**src/rtl/c_element_array.sv**
```systemverilog
// -----------------------------------------------------------------------------
// c_element_array
// Clocked array of WIDTH independent N_IN-input Muller C-elements, used as the
// handshake join / completion primitive of the synchronous emulation of the
// async pipeline control.
//
// Each lane sets when every input selected by PLUS_MASK is 1 and clears when
// every input selected by MINUS_MASK is 0; otherwise it holds. Only the
// condition that matters for the current state is looked at, so a lane with
// disjoint masks and both conditions true toggles every enabled cycle.
// A per-lane watchdog raises a sticky err bit when the masked inputs of a lane
// stay in disagreement for TIMEOUT enabled cycles (TIMEOUT = 0 disables it).
//
// Ports
//   clk      : clock
//   rst      : synchronous active-high reset (wins over en and err_clr)
//   en       : 1 = evaluate lanes; 0 = hold state/counters, pulses forced to 0
//   in       : lane-major inputs, lane i input j at bit i*N_IN+j
//   err_clr  : clears every err bit and watchdog counter (s is untouched)
//   s        : registered C-element outputs
//   rise     : one-cycle pulse, lane went 0->1 (same cycle the new s appears)
//   fall     : one-cycle pulse, lane went 1->0 (same cycle the new s appears)
//   all_set  : &s (combinational)
//   all_clr  : ~|s (combinational)
//   err      : sticky per-lane watchdog flag
// -----------------------------------------------------------------------------
module c_element_array #(
  parameter int              WIDTH      = 4,
  parameter int              N_IN       = 2,
  parameter logic [WIDTH-1:0] INIT      = '0,
  parameter logic [N_IN-1:0] PLUS_MASK  = '1,
  parameter logic [N_IN-1:0] MINUS_MASK = '1,
  parameter int              TIMEOUT    = 16
) (
  input  logic                  clk,
  input  logic                  rst,
  input  logic                  en,
  input  logic [WIDTH*N_IN-1:0] in,
  input  logic                  err_clr,
  output logic [WIDTH-1:0]      s,
  output logic [WIDTH-1:0]      rise,
  output logic [WIDTH-1:0]      fall,
  output logic                  all_set,
  output logic                  all_clr,
  output logic [WIDTH-1:0]      err
);

  // A zero TIMEOUT still needs a legal (1-bit) counter type; it is held at 0.
  localparam int             CW      = (TIMEOUT > 0) ? $clog2(TIMEOUT + 1) : 1;
  localparam logic [CW-1:0]  CNT_MAX = CW'(TIMEOUT);
  localparam logic [N_IN-1:0] WD_MASK = PLUS_MASK | MINUS_MASK;
  localparam bit             WD_ON   = (TIMEOUT > 0);

  // Set condition: every plus-participating input is 1.
  function automatic logic lane_set(input logic [N_IN-1:0] x);
    return &(x | ~PLUS_MASK);
  endfunction

  // Clear condition: every minus-participating input is 0.
  function automatic logic lane_clr(input logic [N_IN-1:0] x);
    return &(~x | ~MINUS_MASK);
  endfunction

  // Disagreement: the inputs under either mask are neither all 1 nor all 0.
  function automatic logic lane_pending(input logic [N_IN-1:0] x);
    return ~(&(x | ~WD_MASK)) & ~(&(~x | ~WD_MASK));
  endfunction

  logic [WIDTH-1:0] s_r;
  logic [WIDTH-1:0] rise_r;
  logic [WIDTH-1:0] fall_r;
  logic [WIDTH-1:0] err_r;
  logic [CW-1:0]    cnt_r [WIDTH];

  logic [WIDTH-1:0] s_nxt_s;
  logic [WIDTH-1:0] rise_nxt_s;
  logic [WIDTH-1:0] fall_nxt_s;
  logic [WIDTH-1:0] err_nxt_s;
  logic [CW-1:0]    cnt_nxt_s [WIDTH];
  logic [N_IN-1:0]  x_s;

  // Next-state computation for every lane: C-element state, pulses, watchdog.
  always_comb begin
    s_nxt_s    = s_r;
    rise_nxt_s = {WIDTH{1'b0}};
    fall_nxt_s = {WIDTH{1'b0}};
    err_nxt_s  = err_r;
    x_s        = {N_IN{1'b0}};
    for (int i = 0; i < WIDTH; i++) begin
      cnt_nxt_s[i] = cnt_r[i];
    end

    for (int i = 0; i < WIDTH; i++) begin
      x_s = in[i*N_IN +: N_IN];

      // C-element: a set lane only looks at the clear condition and vice versa.
      if (en) begin
        if (s_r[i]) begin
          s_nxt_s[i]    = ~lane_clr(x_s);
          fall_nxt_s[i] = lane_clr(x_s);
        end else begin
          s_nxt_s[i]    = lane_set(x_s);
          rise_nxt_s[i] = lane_set(x_s);
        end
      end else begin
        s_nxt_s[i] = s_r[i];
      end

      // Watchdog: err samples the registered count, so it appears one cycle
      // after the count reaches CNT_MAX; err_clr beats a coincident timeout.
      if (!WD_ON) begin
        cnt_nxt_s[i] = {CW{1'b0}};
        err_nxt_s[i] = 1'b0;
      end else if (err_clr) begin
        cnt_nxt_s[i] = {CW{1'b0}};
        err_nxt_s[i] = 1'b0;
      end else if (en) begin
        if (cnt_r[i] == CNT_MAX) begin
          err_nxt_s[i] = 1'b1;
        end else begin
          err_nxt_s[i] = err_r[i];
        end
        if (!lane_pending(x_s)) begin
          cnt_nxt_s[i] = {CW{1'b0}};
        end else if (cnt_r[i] == CNT_MAX) begin
          cnt_nxt_s[i] = cnt_r[i];
        end else begin
          cnt_nxt_s[i] = cnt_r[i] + CW'(1'b1);
        end
      end else begin
        cnt_nxt_s[i] = cnt_r[i];
        err_nxt_s[i] = err_r[i];
      end
    end
  end

  // State registers with synchronous reset; reset drops any pending transition.
  always_ff @(posedge clk) begin
    if (rst) begin
      s_r    <= INIT;
      rise_r <= {WIDTH{1'b0}};
      fall_r <= {WIDTH{1'b0}};
      err_r  <= {WIDTH{1'b0}};
      for (int i = 0; i < WIDTH; i++) begin
        cnt_r[i] <= {CW{1'b0}};
      end
    end else begin
      s_r    <= s_nxt_s;
      rise_r <= rise_nxt_s;
      fall_r <= fall_nxt_s;
      err_r  <= err_nxt_s;
      for (int i = 0; i < WIDTH; i++) begin
        cnt_r[i] <= cnt_nxt_s[i];
      end
    end
  end

  assign s       = s_r;
  assign rise    = rise_r;
  assign fall    = fall_r;
  assign err     = err_r;
  assign all_set = &s_r;
  assign all_clr = ~|s_r;

endmodule
```
**config.mk**
```make
export PLATFORM = asap7
export DESIGN_NAME = c_element_array
export DESIGN_NICKNAME = d
export VERILOG_FILES = /design/src/rtl/c_element_array.sv
export SDC_FILE = /design/constraint.sdc
export NUM_CORES = 1
export LEC_CHECK = 0
export ABC_AREA = 1
export BUFFER_PORTS_ARGS = -buffer_cell BUFx3_ASAP7_75t_R
export CAP_MARGIN = 20
export CORE_ASPECT_RATIO = 0.8
export CORE_UTILIZATION = 30
export CORNER = WC
export CTS_BUF_LIST = BUFx4_ASAP7_75t_R BUFx8_ASAP7_75t_R
export CTS_CLUSTER_SIZE = 28
export DETAILED_ROUTE_END_ITERATION = 8
export PLACE_DENSITY = 0.51
export SYNTH_ARGS = -nofsm -noshare
export SYNTH_HDL_FRONTEND = slang
export SYNTH_SLANG_ARGS = --single-unit
```
**constraint.sdc**
```tcl
# times in ps, capacitances in fF
create_clock -name clk -period 360 [get_ports clk]
set_clock_uncertainty 20 [all_clocks]
set_input_delay 18 -clock clk [delete_from_list [all_inputs] [get_ports clk]]
set_output_delay 18 -clock clk [all_outputs]
set_load 1 [all_outputs]
```
==> results.yml, run 1 <==
run_status:
  status: "finished, final reports clean"
synthesis:
  synth_top_area_share_pct: 35.59
  yosysMostFrequentCell: "INVx1"
  syn_area_um2: 29.50
  ys_seq_area_share_pct: 35.59
  ys.flop_type: "DFFHQNx1"
  netlist_top_cells_area: "DFFHQNx1 (36%), AOI21x1 (9.5%), NAND2x1 (7.1%)"
  synth_cells: 243
  yosys.area.top_type: "DFFHQNx1"
  avgSynthCellArea_um2: 0.1214
  yosys_warnings: 1
  ys_top_cells_by_count: "INVx1 (40), DFFHQNx1 (36), AOI21x1 (24), NAND2x1 (24), NOR2x1 (19)"
  yosys_register_bits: 36
  synthArstFlopShare_pct: 0
  syn_nets: 255
  yosysUniqueCellTypes: 28
floorplanning:
  die_area_um2: 142.2
  std_cell_rows: 32
  die_h_um: 10.87
  initial_core_util_pct: 30.99
  chipWidth_um: 13.09
  boundaryPins: 30
  core_um2: 95.18
route:
  wl_per_cell_um: 1.430
  drt_first_pass_iters: 2
  drtAntennaViolNets: 0
  drt-initial-drc-count: 32
  wirelength_um: 529
  via_per_inst: 5.562
  drc_errors: 0
  num_vias: 2058
clocking:
  clk_path_buf_depth: 2
  clkTransAtPathRegs_ps: 33
  insertion_delay_ps: 78
  cts_root_buf: "BUFx4"
  htreeDepth: 2
  cts.repair.resized: 0
  cts.sinks: 36
  cts-buffers-inserted: 5
  cts_tree: "built"
pwr:
  p_clk_share_pct: 33.5
  max-vdd-ir-drop_v: 0.002322
  power_density_nw_per_um2: 5348
  power.internal_w: 0.0001436
  power_w: 0.0001955
  seqPwrFrac_pct: 49.3
  p_leak_nw: 465.0
  pwr-share-comb_pct: 17.2
  swShare_pct: 26.31
  switchingPower_w: 0.00005143
global_route:
  grt_pass1_wl_um: 906
  overflow: 0
  grt_pass1_vias: 2036
  grt.total_usage_pct: 4.902
  grt_max_degree: 16
critical_path:
  endpoint_kind: "register"
  arrival_ps: 390
  critical_path_class: "reg -> reg"
  cp.required_ps: 403
  crit_path_max_fanout: 4
  crit_path_start_kind: "register"
layout:
  drive_gt1_share_pct: 38.24
  nNetsFinal: 317
  fin_util_pct: 38.40
  antenna-diode-count: 0
  syn2layout_area_growth_pct: 23.93
sta:
  hold_ws_ps: 1.842
  tightest_slew_ps: 96.26
  slew_viol_final: 0
  fin_crit_sh_pct: 96.43
  tns_ps: 0
  hold_viol_final: 0
  max_freq_mhz: 2880
  setup_viol: 0
  maxSlewHeadroom_pct: 69.92
  rsz0062_at_grt: "false"
  period_minus_slack_ps: 347.2
min_path:
  min_path_type: "in -> reg"
place:
  io_buffers: 29
  gp_congestion: 0.5108
  dpl.hpwl_um: 403.4
flow_run:
  max_cap_violations: 0
[through the flow]
step	area [um2]	setup slack, ps	cells
2_1_floorplan	29.50	26.07	243
6_report	36.55	12.84	370
3_5_place_dp	33.62	11.70	334
5_1_grt	36.55	0.1424	370
3_3_place_gp	33.62	16.46	334
4_1_cts	36.55	13.09	370
[cells in the final DEF (no fill, tap or decap), drive strengths merged]
cell / n
AND2: 15
AND3: 17
AND4: 2
AO21: 7
AOI21: 24
BUF: 70
DFFHQN: 36
INV: 45
NAND2: 27
NAND3: 2
NOR2: 31
NOR3: 2
OA21: 7
OA211: 3
OAI21: 11
OR2: 1
OR3: 2
OR4: 3
XNOR2: 1
[state kept, by name (all words and copies together), names as in the netlist]
signal and cells:
cnt_r 20, err 4, fall 4, rise 4
s 4
[kinds of logic (layout without fill, tap and decap cells)]
| kind of cell | count (synthesis) | after routing | share of synthesized area, % |
|---|---|---|---|
| DFF | 36 | 36 | 35.59 |
| xor gates and xnor gates | 1 | 1 | 0.5437 |
| and+or+nand+nor | 102 | 102 | 34.85 |
| AOI/OAI and AO/OA | 52 | 52 | 19.53 |
| buffers and inverters | 52 | 115 | 9.491 |
[critical path, stage by stage, from the launching register on]
cell and delay [ps]:
DFFHQNx1 110, NAND2x2 40, NOR2x2 22, AOI21x1 40, INVx3 25, NAND2x2 29, OAI21x1 26, NOR2x2 17
[per-layer routing]
layer / vias to the layer above / wire, um / GRT usage, %
M1: 888 / - / -
M2: 1077 / 243 / 12.03
M3: 75 / 228 / 8.524
M4: 18 / 39 / 2.030
M5: 0 / 17 / 1.595
M6: 0 / 0 / 0
M7: - / 0 / 0
[what timing repair did]
action,in CTS,in global routing
hold buffers,28,0
setup buffers,0,0
endpoints found under the hold margin,21,0
[final timing paths]
check	start	end	slack, ps	cells after the start
setup reg to reg	cnt_r[1][0]$_SDFFE_PP0P_	cnt_r[1][1]$_SDFFE_PP0P_	13	7
setup / recovery	cnt_r[1][0]$_SDFFE_PP0P_	cnt_r[1][1]$_SDFFE_PP0P_	13	7
hold / removal	in[0]	rise[0]$_SDFF_PP0_	2	4
hold reg to reg	cnt_r[2][3]$_SDFFE_PP0P_	cnt_r[2][3]$_SDFFE_PP0P_	62	1
[layout make-up]
cell class | count | area [um2]
inverter | 45 | 2.158
tap | 64 | 1.866
clock buffer | 8 | 0.8894
multi-input combinational | 155 | 16.20
sequential | 36 | 10.50
timing repair buffer | 62 | 4.943
fill | 475 | 58.63
[power groups by stage]
stage,Combinational [W],Sequential (W),Clock (W)
after floorplan,0.0000230,0.000100,0
after global placement,0.0000306,0.000100,0
after detailed placement,0.0000305,0.000100,0
after CTS,0.0000339,0.0000963,0.0000664
after global routing,0.0000355,0.0000963,0.0000694
final,0.0000336,0.0000963,0.0000655
Note: power is estimated with default switching activity, not from simulation.
==> run 2, diff against run 1 <==
- RECOVER_POWER: default -> 25
==> run 2 against run 1 <==
Net effect: wire length did not move; combinational power barely moved; sequential cell count did not move; count of clock-buffer cells in the layout did not move; largest power group unchanged.
==> results.yml, run 2 (synthesis results as in run 1) <==
layout:
  final_cell_mix: "INVx1 (40), DFFHQNx1 (36), BUFx2 (34), BUFx3 (28)"
  nNetsFinal: 317
  instances_no_fill: 370
  syn2layout_area_growth_pct: 23.88
  design_area_um2: 36.54
  layout_commonest_cell: "INVx1"
  drive_gt1_share_pct: 38.24
  top_register: "cnt_r"
  antenna-diode-count: 0
  largest_reg_flops: 20
  fin_util_pct: 38.39
clocking:
  postCtsHoldBufs: 28
  cts.sinks: 36
  cts_tree: "built"
  cts.repair.resized: 0
  cts_root_buf: "BUFx4"
  clkTransAtPathRegs_ps: 33
  clk_path_buf_depth: 2
  htreeDepth: 2
  insertion_delay_ps: 78
  cts_setup_buffers: 0
  cts-buffers-inserted: 5
sta:
  hold_viol_final: 0
  fin_crit_sh_pct: 96.43
  setup_viol: 0
  tightest_slew_ps: 96.26
  rsz0062_at_grt: "false"
  period_minus_slack_ps: 347.2
  finalWorstSetupSlack_ps: 12.84
  max_freq_mhz: 2880
  slew_viol_final: 0
  maxSlewHeadroom_pct: 69.92
  tns_ps: 0
route:
  wirelength_um: 529
  wl_per_cell_um: 1.430
  drtAntennaViolNets: 0
  drc_errors: 0
  via_per_inst: 5.562
  num_vias: 2058
  drt_first_pass_iters: 2
  drt-initial-drc-count: 32
critical_path:
  worst-r2r-cell-count: 7
  critical_path_class: "reg -> reg"
  cp.required_ps: 403
  reg2reg_to: "cnt_r[1][1]$_SDFFE_PP0P_"
  crit_path_start_kind: "register"
  crit_path_max_fanout: 4
  r2r_setup_slack_ps: 13
  arrival_ps: 390
  r2r_start: "cnt_r[1][0]$_SDFFE_PP0P_"
  endpoint_kind: "register"
pwr:
  swShare_pct: 26.31
  switchingPower_w: 0.00005143
  seqPwrFrac_pct: 49.3
  max-vdd-ir-drop_v: 0.002321
  p_clk_share_pct: 33.5
  p_leak_nw: 464.1
  power.internal_w: 0.0001436
  power_density_nw_per_um2: 5349
  pwr-share-comb_pct: 17.2
run_status:
  status: "finished, final reports clean"
min_path:
  holdPathEnd: "rise[0]$_SDFF_PP0_"
  min_from: "in[0]"
  whs_path_depth: 4
  min_path_type: "in -> reg"
floorplanning:
  die_area_um2: 142.2
  core_um2: 95.18
  die_h_um: 10.87
  initial_core_util_pct: 30.99
  std_cell_rows: 32
  boundaryPins: 30
  chipWidth_um: 13.09
place:
  io_buffers: 29
  dpl.hpwl_um: 403.4
  placedCellCount: 334
  gp_congestion: 0.5108
  placed_area_um2: 33.62
  pre_cts_ws_ps: 11.70
global_route:
  grt_pass1_vias: 2036
  grt_pass1_wl_um: 906
  grt.total_usage_pct: 4.902
  grt_max_degree: 16
  overflow: 0
flow_run:
  max_cap_violations: 0
-- run 2: how the worst max path moves through the flow --
stage                        startpoint                       end  slack, ps
2_1_floorplan  cnt_r[1][0]$_SDFFE_PP0P_  cnt_r[1][1]$_SDFFE_PP0P_         26
3_3_place_gp   cnt_r[1][0]$_SDFFE_PP0P_  cnt_r[1][1]$_SDFFE_PP0P_         16
3_5_place_dp   cnt_r[1][0]$_SDFFE_PP0P_  cnt_r[1][1]$_SDFFE_PP0P_         12
4_1_cts        cnt_r[1][0]$_SDFFE_PP0P_  cnt_r[1][1]$_SDFFE_PP0P_         13
5_1_grt        cnt_r[1][0]$_SDFFE_PP0P_  cnt_r[1][2]$_SDFFE_PP0P_        0.1
6_report       cnt_r[1][0]$_SDFFE_PP0P_  cnt_r[1][1]$_SDFFE_PP0P_         13
-- run 2: critical path: stages (launching register included) --
cell and delay, ps:
DFFHQNx1 110, NAND2x2 40, NOR2x2 22, AOI21x1 40, INVx3 25, NAND2x2 29
OAI21x1 26, NOR2x2 17
-- run 2: layout make-up --
type | count | area, um2
clock buffer | 8 | 0.8894
fill | 476 | 58.64
inverter | 45 | 2.158
multi-input combinational | 155 | 16.20
sequential | 36 | 10.50
tap | 64 | 1.866
timing repair buffer | 62 | 4.928
-- run 2: power by group through the flow --
stage          clock [W]  combinational (W)  sequential (W)
6_report       0.0000655          0.0000336       0.0000963
5_1_grt        0.0000694          0.0000355       0.0000963
4_1_cts        0.0000664          0.0000339       0.0000963
3_5_place_dp           0          0.0000305        0.000100
3_3_place_gp           0          0.0000306        0.000100
2_1_floorplan          0          0.0000230        0.000100
-- run 2: per-stage QoR --
step,hold WS (ps),total power [W]
floorplan,15.94,0.0001231
global placement,47.11,0.0001306
detailed placement,46.30,0.0001305
CTS,0.7906,0.0001966
global route,0.3292,0.0002012
finish,1.842,0.0001955
-- run 2: routing by layer --
| layer | wire length (um) | up-vias | track usage, % |
|---|---|---|---|
| M5 | 17 | 0 | 1.595 |
| M7 | 0 | - | 0 |
| M1 | - | 888 | - |
| M6 | 0 | 0 | 0 |
| M4 | 38 | 18 | 2.030 |
| M3 | 228 | 75 | 8.524 |
| M2 | 244 | 1077 | 12.03 |
==> run 3, diff against run 2 <==
- ABC_AREA: 1 -> default
==> run 3 against run 2 <==
Net effect: total power fell by 3.3%; clock power fell by 3.5%; sequential cell count did not move; non-clock buffer count rose by 5; combinational power fell by 14%; fmax rose by 5.8%; sequential share of layout area rose by 3.4 points; worst setup slack improved by 19 ps; count of clock-buffer cells in the layout fell by 1; die area fell by 10%; register-to-register slack improved by 44 ps; largest power group unchanged; global-route usage barely moved; critical endpoint is now all_set.
==> results.yml, run 3 <==
synthesis:
  ys_seq_area_share_pct: 40.63
  synth_adder_area_share_pct: 0
  avgSynthCellArea_um2: 0.1230
  ys.flop_type: "DFFHQNx1"
  synth_cells: 210
  synth_comb_area_leader: "simple AND/OR/NAND/NOR gates"
  synth-simple-area-share_pct: 25.96
  netlist_top_cells_area: "DFFHQNx1 (41%), INVx1 (6.3%), AO21x1 (5.8%)"
  yosysMostFrequentCell: "INVx1"
  syn_area_um2: 25.84
  synthArstFlopShare_pct: 0
  yosysUniqueCellTypes: 28
  synth_top_area_share_pct: 40.63
  yosys.area.top_type: "DFFHQNx1"
  yosys.area_share.xor_xnor_pct: 3.725
  ys_top_cells_by_count: "INVx1 (37), DFFHQNx1 (36), AO21x1 (17)"
  yosys_warnings: 1
  yosys_register_bits: 36
  syn_nets: 222
  synth_compound_area_share_pct: 19.07
critical_path:
  cp_top_family: "flip-flops"
  cp.required_ps: 322
  crit_path_top_delay_cell: "DFFHQNx1"
  critical_path_class: "reg -> out"
  r2r_start: "cnt_r[2][1]$_SDFFE_PP0P_"
  slowest_delay_ps: 106
  cp_num_buf_inv: 2
  path_cells: "OR4x1, INVx1, BUFx3"
  arrival_ps: 290
  startpoint: "s[2]$_SDFFE_PP0P_"
  crit_path_max_fanout: 5
  crit_path_start_kind: "register"
  endpoint_kind: "primary output"
layout:
  multiInputGateArea_um2: 12.60
  antenna-diode-count: 0
  largest_reg_flops: 20
  drive_gt1_share_pct: 40.59
  design_area_um2: 32.69
  top_register: "cnt_r"
  nNetsFinal: 283
  syn2layout_area_growth_pct: 26.52
  final_cell_mix: "BUFx2 (42), INVx1 (37), DFFHQNx1 (36), BUFx3 (24), AO21x1 (17)"
  fin_util_pct: 39.13
  layout_commonest_cell: "BUFx2"
  nFillCells: 410
  seq_area_um2: 10.50
  instances_no_fill: 331
clocking:
  cts_root_buf: "BUFx4"
  clkTransAtPathRegs_ps: 31
  clk_path_buf_depth: 2
  htreeDepth: 2
  cts-buffers-inserted: 5
  cts_tree: "built"
  cts_setup_buffers: 0
  insertion_delay_ps: 79
  cts.sinks: 36
floorplanning:
  std_cell_rows: 30
  die_area_um2: 127.5
  initial_core_util_pct: 30.93
  core_um2: 83.54
  boundaryPins: 30
  die_h_um: 10.30
  chipWidth_um: 12.38
route:
  m2_length_um: 204
  wl_per_cell_um: 1.483
  drc_errors: 0
  drt-initial-drc-count: 48
  drtAntennaViolNets: 0
  num_vias: 1967
  dr_wl_m3_um: 233
  drt_first_pass_iters: 3
  wirelength_um: 491
  via_per_inst: 5.943
  m4WireLength_um: 28
sta:
  period_minus_slack_ps: 328.2
  tightest_slew_ps: 127.1
  fin_crit_sh_pct: 91.16
  setup_viol: 0
  maxSlewHeadroom_pct: 60.28
  rsz0062_at_grt: "false"
  hold_viol_final: 0
  slew_viol_final: 0
  tns_ps: 0
  finalWorstSetupSlack_ps: 31.82
  max_freq_mhz: 3047
global_route:
  grt_max_degree: 31
  grt.total_usage_pct: 4.880
  grt_pass1_wl_um: 807
  grt_pass1_vias: 1901
  overflow: 0
pwr:
  power_density_nw_per_um2: 5782
  max-vdd-ir-drop_v: 0.001415
  p_leak_nw: 423.1
place:
  io_buffers: 29
  dpl.hpwl_um: 330.5
  placed_area_um2: 29.80
  pre_cts_ws_ps: 56.54
  placedCellCount: 295
  gp_congestion: 0.5134
min_path:
  min_path_type: "in -> reg"
  min_from: "in[2]"
run_status:
  status: "finished, final reports clean"
flow_run:
  max_cap_violations: 0
[run 3: changes by cell type after synthesis, sizes merged, moves of 4 or more]
cell / before / now
XOR2: 0 / 4
NOR2: 31 / 8
OA21: 7 / 14
OAI21: 11 / 2
NAND2: 27 / 5
INV: 45 / 38
AND4: 2 / 14
AND2: 15 / 10
AO21: 7 / 17
AO32: 0 / 4
BUF: 7 / 13
AND3: 17 / 11
OR4: 3 / 9
AOI21: 24 / 6
[run 3: power by group]
part           leakage [nW]  total (W)  internal (W)  switching (W)
sequential             91.7  0.0000967     0.0000950     0.00000160
combinational           317  0.0000290     0.0000149      0.0000138
clock                  14.9  0.0000632     0.0000342      0.0000291
[run 3: worst reg2reg max path, stage by stage, from the launching register on]
cell	delay [ps]
DFFHQNx1	106
OR4x1	78
XOR2x2	56
AND2x2	28
[run 3: per-stage QoR]
step / hold slack, ps / total power (W)
6_report: 4.396 / 0.0001890
2_1_floorplan: 2.169 / 0.0001181
3_3_place_gp: 33.12 / 0.0001261
5_1_grt: 1.920 / 0.0001951
4_1_cts: 1.701 / 0.0001907
3_5_place_dp: 32.34 / 0.0001260
[run 3: cells by family after synthesis]
| kind of cell | after synthesis |
|---|---|
| flops | 36 |
| compound gates | 47 |
| buf+inv | 51 |
| xor+xnor | 6 |
| simple gates | 70 |
[run 3: worst paths after layout]
| kind | end | slack, ps | cells after the start |
|---|---|---|---|
| hold / removal | s[1]$_SDFFE_PP0P_ | 4 | 4 |
| setup / recovery | all_set | 32 | 3 |
| hold reg to reg | err[3]$_SDFFE_PP0P_ | 82 | 2 |
| setup reg to reg | cnt_r[2][3]$_SDFFE_PP0P_ | 57 | 3 |
[run 3: layout make-up]
| class | instances | area share [%] |
|---|---|---|
| multi-input cells | 123 | 38.54 |
| flip-flops and latches | 36 | 32.11 |
| repair buffers | 67 | 16.24 |
| well taps | 60 | 5.352 |
| inverters | 38 | 5.129 |
| clock buffers | 7 | 2.632 |
[run 3: metal layers]
layer / GRT usage [%] / part of all wire [%]
M5: 2.301 / 4.9
M3: 9.343 / 47
M4: 1.777 / 5.7
M2: 10.47 / 42
M6: 0 / 0
M7: 0 / 0
[run 3: timing repair]
item,CTS,global route
gates resized for setup,0,0
hold buffers,29,0
hold endpoints to repair,21,0
